## src/rtl/gray_read_controller.sv

```systemverilog
// Debounced read sequencer for the Gray decoder path; GRAY_READ_AUTO_REFRESH_EN adds periodic requests.
// Latency: req in cycle t -> read_out at t+1, dbin_out/strobe_out at t+3+DECODE_LAT.
// Backpressure: one request queued while busy, further requests dropped.
module gray_read_controller #(
  parameter int DEBOUNCE_CYCLES = 100000,
  parameter int DECODE_LAT      = 3,
  parameter int DATA_W          = 4,
  parameter int REFRESH_CYCLES  = 50000000
) (
  input  logic              clk,
  input  logic              rst_n,
  input  logic              btn_read,
  input  logic [DATA_W-1:0] dbin_in,
  output logic              read_out,
  output logic [DATA_W-1:0] dbin_out,
  output logic              valid_out,
  output logic              strobe_out,
  output logic              busy_out
);

  localparam int DBW = $clog2(DEBOUNCE_CYCLES);
  localparam logic [DBW-1:0] DB_LAST = DBW'(DEBOUNCE_CYCLES - 1);
  localparam int WW = $clog2(DECODE_LAT + 1);
  localparam logic [WW-1:0] W_LOAD = WW'(DECODE_LAT);
  localparam logic [WW-1:0] W_ONE  = WW'(1);

  typedef enum logic [1:0] {IDLE, SAMPLE, WAIT, LATCH} state_t;

  state_t          state, state_n;
  logic            sync1, sync2;
  logic            deb_lvl, deb_prev;
  logic [DBW-1:0]  deb_cnt;
  logic [WW-1:0]   wait_cnt, wait_n;
  logic            pending, pend_n;
  logic            req_btn, req;

  always_ff @(posedge clk or negedge rst_n) begin
    if (!rst_n) begin
      sync1 <= 1'b0;
      sync2 <= 1'b0;
    end else begin
      sync1 <= btn_read;
      sync2 <= sync1;
    end
  end

  // Counter only runs while the synchronized level disagrees with the accepted one.
  always_ff @(posedge clk or negedge rst_n) begin
    if (!rst_n) begin
      deb_lvl  <= 1'b0;
      deb_prev <= 1'b0;
      deb_cnt  <= '0;
    end else begin
      deb_prev <= deb_lvl;
      if (sync2 == deb_lvl) begin
        deb_cnt <= '0;
      end else if (deb_cnt == DB_LAST) begin
        deb_lvl <= sync2;
        deb_cnt <= '0;
      end else begin
        deb_cnt <= deb_cnt + 1'b1;
      end
    end
  end

  assign req_btn = deb_lvl & ~deb_prev;

`ifdef GRAY_READ_AUTO_REFRESH_EN
  localparam int RW = (REFRESH_CYCLES > 1) ? $clog2(REFRESH_CYCLES) : 1;
  localparam logic [RW-1:0] R_LAST = RW'(REFRESH_CYCLES - 1);

  logic [RW-1:0] ref_cnt;
  logic          ref_wrap;

  assign ref_wrap = (ref_cnt == R_LAST);

  always_ff @(posedge clk or negedge rst_n) begin
    if (!rst_n) begin
      ref_cnt <= '0;
    end else if (ref_wrap) begin
      ref_cnt <= '0;
    end else begin
      ref_cnt <= ref_cnt + 1'b1;
    end
  end

  assign req = req_btn | ref_wrap;
`else
  assign req = req_btn;

  // Refresh period has no effect without auto-refresh.
  if (REFRESH_CYCLES < 1) begin : g_refresh_unused
  end
`endif

  always_ff @(posedge clk or negedge rst_n) begin
    if (!rst_n) begin
      state      <= IDLE;
      wait_cnt   <= '0;
      pending    <= 1'b0;
      dbin_out   <= '0;
      valid_out  <= 1'b0;
      strobe_out <= 1'b0;
    end else begin
      state      <= state_n;
      wait_cnt   <= wait_n;
      pending    <= pend_n;
      strobe_out <= (state == LATCH);
      if (state == LATCH) begin
        dbin_out  <= dbin_in;
        valid_out <= 1'b1;
      end
    end
  end

  always_comb begin
    state_n = state;
    wait_n  = wait_cnt;
    pend_n  = pending;
    case (state)
      IDLE: begin
        pend_n = 1'b0;
        if (req || pending) state_n = SAMPLE;
      end
      SAMPLE: begin
        wait_n  = W_LOAD;
        state_n = WAIT;
        if (req) pend_n = 1'b1;
      end
      WAIT: begin
        wait_n = wait_cnt - 1'b1;
        if (wait_cnt == W_ONE) state_n = LATCH;
        if (req) pend_n = 1'b1;
      end
      LATCH: begin
        // A queued request wins; a fresh one arriving here is queued for IDLE.
        if (pending) begin
          state_n = SAMPLE;
          pend_n  = 1'b0;
        end else begin
          state_n = IDLE;
          pend_n  = req;
        end
      end
      default: state_n = IDLE;
    endcase
  end

  assign read_out = (state == SAMPLE);
  assign busy_out = (state != IDLE);

endmodule

```

## config.mk

```make
export PLATFORM = ihp-sg13g2
export DESIGN_NAME = gray_read_controller
export DESIGN_NICKNAME = d
export VERILOG_FILES = /design/src/rtl/gray_read_controller.sv
export SDC_FILE = /design/constraint.sdc
export NUM_CORES = 1
export LEC_CHECK = 0
export ABC_AREA = 1
export BUFFER_PORTS_ARGS = -buffer_cell sg13g2_buf_2
export CELL_PAD_IN_SITES_DETAIL_PLACEMENT = 2
export CELL_PAD_IN_SITES_GLOBAL_PLACEMENT = 2
export CORE_UTILIZATION = 40
export CTS_BUF_LIST = sg13g2_buf_4
export DETAILED_ROUTE_END_ITERATION = 16
export HOLD_SLACK_MARGIN = 0.05
export PLACE_DENSITY = 0.93
export SYNTH_ARGS = -nofsm -noshare
export SYNTH_HDL_FRONTEND = slang
export SYNTH_SLANG_ARGS = --single-unit
```

## constraint.sdc

```tcl
create_clock -name clk -period 1.8 [get_ports clk]
set_clock_uncertainty 0.05 [all_clocks]
set_input_delay 0.27 -clock clk [delete_from_list [all_inputs] [get_ports clk]]
set_output_delay 0.27 -clock clk [all_outputs]
set_load 0.03 [all_outputs]
```

==> results of run 1 <==
per-stage QoR:
step	total power, mW	worst slack, ps
2_1_floorplan	0.995	433
3_3_place_gp	1.02	309
3_5_place_dp	1.02	213
4_1_cts	1.35	184
5_1_grt	1.39	44.9
6_report	1.34	178
worst paths after layout:
kind	from	slack, ps	depth (start not counted)	end
max	deb_cnt[0]	180	9	deb_cnt[16]
min	btn_read	90	1	sync1
max reg2reg	deb_cnt[0]	180	9	deb_cnt[16]
min reg2reg	sync1	140	0	sync2
max in group asynchronous	rst_n	1000	3	deb_lvl
min in group asynchronous	rst_n	240	1	deb_cnt[13]
logic make-up (layout without fill, tap and decap cells):
kind of cell,Yosys count,in the layout
xor+xnor,1,1
buf+inv,23,50
flops,32,32
mux,5,5
simple gates,67,67
compound gates,7,7
power breakdown:
group	switching (mW)	total (mW)	internal, mW
clock network	0.152	0.335	0.182
registers	0.00363	0.971	0.967
logic	0.0236	0.0356	0.0120
state kept, by name, summed over array words and instances, names as in the netlist:
signal / count
sync2: 1
deb_prev: 1
valid_out: 1
wait_cnt: 2
deb_lvl: 1
state: 2
pending: 1
dbin_out: 4
sync1: 1
deb_cnt: 17
strobe_out: 1
Yosys cell counts (2+ instances only):
cell type	n	share of area, %
nor2_1	23	6.8
nor2b_1	2	0.74
nand2_2	2	0.88
a21oi_1	4	1.5
inv_1	22	4.9
nand2_1	9	2.7
o21ai_1	2	0.74
mux2_1	5	3.7
nand4_1	3	1.3
nor3_2	3	2.0
nor4_1	2	0.88
nand2b_1	4	1.5
dfrbpq_1	32	64
nand3_1	2	0.74
nor3_1	15	5.5
worst register-to-register path: stages, from the launching register on:
cell and delay, ps:
dfrbpq_1 200, nand2_2 80, nor3_2 180, nand4_1 230, nor3_2 160, nand4_1 210
nor3_2 190, nand2_2 90, nand2b_2 40, nor2b_2 90
metal layers:
metal   global-route usage (%)  up-vias
Metal1                       -      516
Metal4                       0        0
Metal3                    7.80        9
Metal2                    13.0      467
Metal5                       0        -
area by class of cell:
type,instances,area (um2),share of cell area [%]
sequential,32,1570,57.0
clock buffer,9,131,4.75
timing repair buffer,19,165,6.00
multi-input combinational,80,767,27.9
inverter,22,120,4.35
==> summary.md, run 1 <==
| Metric | Value |
|---|---|
| Seq/Total Area, Yosys | 63.7% |
| H-tree depth | 3 |
| Post_cts resized | 0 |
| Postcts setup bufs | 0 |
| Initial antenna violation count | 0 |
| CORE AREA | 0.00588 mm2 |
| Number of global-route vias before repair | 1095 |
| Simple-gate area share of the yosys netlist | 24.1% |
| Final ANT Viol Nets | 0 |
| Via density | 6.12 |
| Max-slew violation count | 0 |
| # hold bufs at CTS | 0 |
| Initial DRC count | 54 |
| Post-DP HPWL | 3.21 mm |
| Period utilization | 90.1% |
| Post-Route Utilization | 46.8% |
| Cts bufs inserted | 9 |
| Crit start category | flop |
| Mux share of post-synthesis cell area | 3.68% |
| CP endpoint kind | flop |
| Compound-Gate Fraction of Synth Area | 2.80% |
| Pins over their fanout limit | 0 |
| CTS tree | built |
| I/O pins | 15 |
| Post-Place Cells | 153 |
| Worst Tran Pin Value | 229 ps |
| Tap cells | 0 |
| Post-layout nets | 171 |
| N_diodes | 0 |
| Post-synthesis cell area | 0.00246 mm2 |
| Post-Syn Instances | 135 |
| Port Buffers | 14 |
| Pre-antenna DRT Iters | 4 |
| Dpl cell area | 0.00262 mm2 |
| Xor/xnor cell area share of the yosys netlist | 0.590% |
| Fin crit period | 1620 ps |
| Clock Path Buffers | 2 |
| First-pass GRT wire length | 6.80 mm |
| Relative slew slack | 90.8% |
| Synth Register Bits | 32 |
| Hold WS | 91.4 ps |
| DRT Wirelength | 4.11 mm |
| Final TNS setup | 0 ps |
| Worst EP required | 1850 ps |
| CP peak stage delay | 230 ps |
| Slowest-stage cell, CP | nand4_1 |
| Main synth FF type | dfrbpq_1 |
| Final hold violations | 0 |
| RePlAce Congestion | 0.451 |
| Static leakage | 204 nW |
| Metal2 Wirelength | 2.31 mm |
| Clock root cell | buf_4 |
| Setup violators final | 0 |
| Syn Area/Cell | 18.2 um2 |
| Maximum vdd drop | 2750 uV |
| Filler instances | 375 |
| GRT Overall Usage | 5.04% |
| Wire length on Metal4 | 28 um |
| Largest net degree at the start of global routing | 9 |
| Die width | 113 um |
| Cell mode on critical path | nor3_2 |
| Avg WL per Cell | 25.4 um |
| Clock Sinks | 32 |
| Row count | 20 |
| Die height | 113 um |
| Design Area, Final | 0.00275 mm2 |
| Buffers & Inverters on Critical Path | 0 |
| Metal3 Routed Length | 1.77 mm |
| DR DRC count | 0 |
| WS Path Type | reg2reg |
| Crit path max-delay family | simple AND/OR/NAND/NOR gates |
| Hold Path Class | in2reg |
| Die area | 0.0129 mm2 |
| Distinct cells, synth | 20 |
| Commonest cells after routing, fill and taps aside | 32 x dfrbpq_1, 23 x nor2_1, 22 x inv_1 |
| YS warnings | 1 |
| Syn nets | 142 |
| Clock Latency Late Sink | 220 ps |
| Initial core utilization | 41.9% |
| CTS clk-pin slew, worst paths | 40 ps |
| Outcome | finished, final reports clean |
| Largest family of logic cells by synthesized area | simple AND/OR/NAND/NOR gates |
| Worst Path Max Fanout | 5 |
| Post-route insts no fill | 162 |
| Area Overhead vs Synth | 11.7% |
| Unrepaired setup endpoints after global routing | no |
| FMAX | 616 MHz |
| Max Cap Viol | 0 |
| Grt ovf | 0 |
| Commonest non-fill, non-tap cell in the layout | dfrbpq_1 |
| Share of cells above drive strength 1 | 19.1% |
| Top Metal Used | Metal4 |
| Cells along the critical path | nand2_2 -> nor3_2 -> nand4_1 -> nor3_2 -> nand4_1 -> nor3_2 -> nand2_2 -> nand2b_2 -> nor2b_2 |
| CP Data Arrival Time | 1670 ps |
| Routed vias | 992 |
| Power Density | 488 mW/mm2 |
(Power assumes the default switching activity.)
==> inputs of run 2 (changes only) <==
- BUFFER_PORTS_ARGS: -buffer_cell sg13g2_buf_2 -> unset
- CORE_UTILIZATION: 40 -> 31
- DONT_BUFFER_PORTS: unset -> 1
- PLACE_DENSITY: 0.93 -> 0.73
==> run 2 against run 1 <==
Effect of this change:
- design area down 5.1%
- highest routed layer unchanged
- largest cell class unchanged
- combinational power shrank 61%
- largest power group unchanged
- power barely moved
- first-iteration DRC count up 11%
- clock-buffer cell count stayed put
- routed wire length shrank 1.5%
- utilization down 13 points
- clock power up 5%
- maximum frequency is 0.21% lower
- global-route usage down 0.94 points
- register-to-register slack barely moved
==> summary.md, run 2 (synthesis gave the netlist of run 1 again) <==
| Metric | Value |
|---|---|
| Outcome | finished, final reports clean |
| Worst reg2reg startpoint | deb_cnt[0] |
| Share of cells above drive strength 1 | 11.0% |
| Clock Sinks | 32 |
| Relative slew slack | 84.2% |
| CTS tree | built |
| CP endpoint kind | flop |
| Final TNS setup | 0 ps |
| Tap cells | 0 |
| Unrepaired setup endpoints after global routing | no |
| Max Cap Viol | 0 |
| Initial core utilization | 31.9% |
| Row count | 23 |
| Cell mode on critical path | nor3_2 |
| Crit start category | flop |
| Area Overhead vs Synth | 5.97% |
| Die height | 124 um |
| Period utilization | 90.3% |
| Largest regs | deb_cnt (17), dbin_out (4) |
| Overall power consumption | 1.34 mW |
| N_diodes | 0 |
| Initial DRC count | 60 |
| GRT Overall Usage | 4.11% |
| First-pass GRT wire length | 6.73 mm |
| Worst Path Max Fanout | 5 |
| FMAX | 615 MHz |
| Filler instances | 534 |
| Via density | 6.26 |
| CTS clk-pin slew, worst paths | 40 ps |
| Place WS | 184 ps |
| DRT Wirelength | 4.05 mm |
| Largest net degree at the start of global routing | 33 |
| Hold WS | 87.0 ps |
| RePlAce Congestion | 0.477 |
| Fin crit period | 1630 ps |
| Cells along the critical path | nand2_2 -> nor3_2 -> nand4_1 -> nor3_2 -> nand4_1 -> nor3_2 -> nand2_2 -> nand2b_2 -> nor2b_2 |
| Post-DP HPWL | 3.03 mm |
| CP Data Arrival Time | 1690 ps |
| Routed vias | 907 |
| Initial antenna violation count | 0 |
| Postcts setup bufs | 0 |
| Pins over their fanout limit | 0 |
| Grt ovf | 0 |
| Die width | 124 um |
| Top reg by flops | deb_cnt |
| Max reg flops | 17 |
| WS Path Type | reg2reg |
| Avg WL per Cell | 28.0 um |
| Slowest-stage cell, CP | nand4_1 |
| Post_cts resized | 0 |
| Commonest cells after routing, fill and taps aside | 32 x dfrbpq_1, 23 x nor2_1, 22 x inv_1 |
| Maximum vdd drop | 3140 uV |
| PnR worst setup slack | 174 ps |
| Number of global-route vias before repair | 1014 |
| Final ANT Viol Nets | 0 |
| Port Buffers | 0 |
| Worst EP required | 1860 ps |
| DR DRC count | 0 |
| CP peak stage delay | 230 ps |
| Final hold violations | 0 |
| Max-slew violation count | 0 |
| Clock Path Buffers | 2 |
| Pre-antenna DRT Iters | 4 |
| Post-layout nets | 154 |
| Setup violators final | 0 |
| Commonest non-fill, non-tap cell in the layout | dfrbpq_1 |
| Clock root cell | buf_4 |
| Worst Tran Pin Value | 395 ps |
| Clock Latency Late Sink | 230 ps |
| Die area | 0.0154 mm2 |
| I/O pins | 15 |
| Hold Path Class | in2async |
| Power Density | 514 mW/mm2 |
| # hold bufs at CTS | 1 |
| CORE AREA | 0.00772 mm2 |
| H-tree depth | 3 |
| Post-route insts no fill | 145 |
| Post-Place Cells | 135 |
| Cts bufs inserted | 9 |
| Static leakage | 322 nW |
| CP startpoint | deb_cnt[0] |
run 2: cell types whose count changed in the layout (fill, tap and decap cells not counted):
cell and change:
buf_1 -3, buf_2 -15, dlygate4sd3_1 +1
run 2: where the power goes:
| group | switching [mW] | total [mW] | internal (mW) |
|---|---|---|---|
| clock | 0.168 | 0.351 | 0.182 |
| combinational | 0.00789 | 0.0139 | 0.00602 |
| sequential | 0.00868 | 0.976 | 0.968 |
| total | 0.185 | 1.34 | 1.16 |
run 2: layout make-up:
type	instances	area, um2	area share (%)
inverter	22	120	4.59
timing repair buffer	2	23.6	0.904
multi-input combinational	80	767	29.4
sequential	32	1570	60.1
clock buffer	9	131	5.01
run 2: critical path, delay by kind of cell (launching register included):
kind / cells / cell delay, ps
and+or+nand+nor: 9 / 1250
DFF: 1 / 210
run 2: path summary, 6_finish.rpt:
kind	slack, ps	cells past startpoint	to
setup reg to reg	170	9	deb_cnt[16]
hold / removal	90	0	deb_cnt[12]
min in group clk	130	1	dbin_out[3]
setup / recovery	170	9	deb_cnt[16]
hold reg to reg	150	0	sync2
max in group asynchronous	1580	0	dbin_out[1]
run 2: stage by stage:
step           utilization [%]  cell area [um2]
2_1_floorplan                -             2460
3_3_place_gp              31.9             2460
3_5_place_dp              31.9             2460
4_1_cts                   33.8             2610
5_1_grt                   33.8             2610
6_report                  33.8             2610
run 2: routing by layer:
| metal | wire [um] | global-route usage, % |
|---|---|---|
| Metal3 | 1680 | 5.72 |
| Metal5 | 0 | 0 |
| Metal2 | 2360 | 11.5 |
| Metal4 | 6 | 0 |
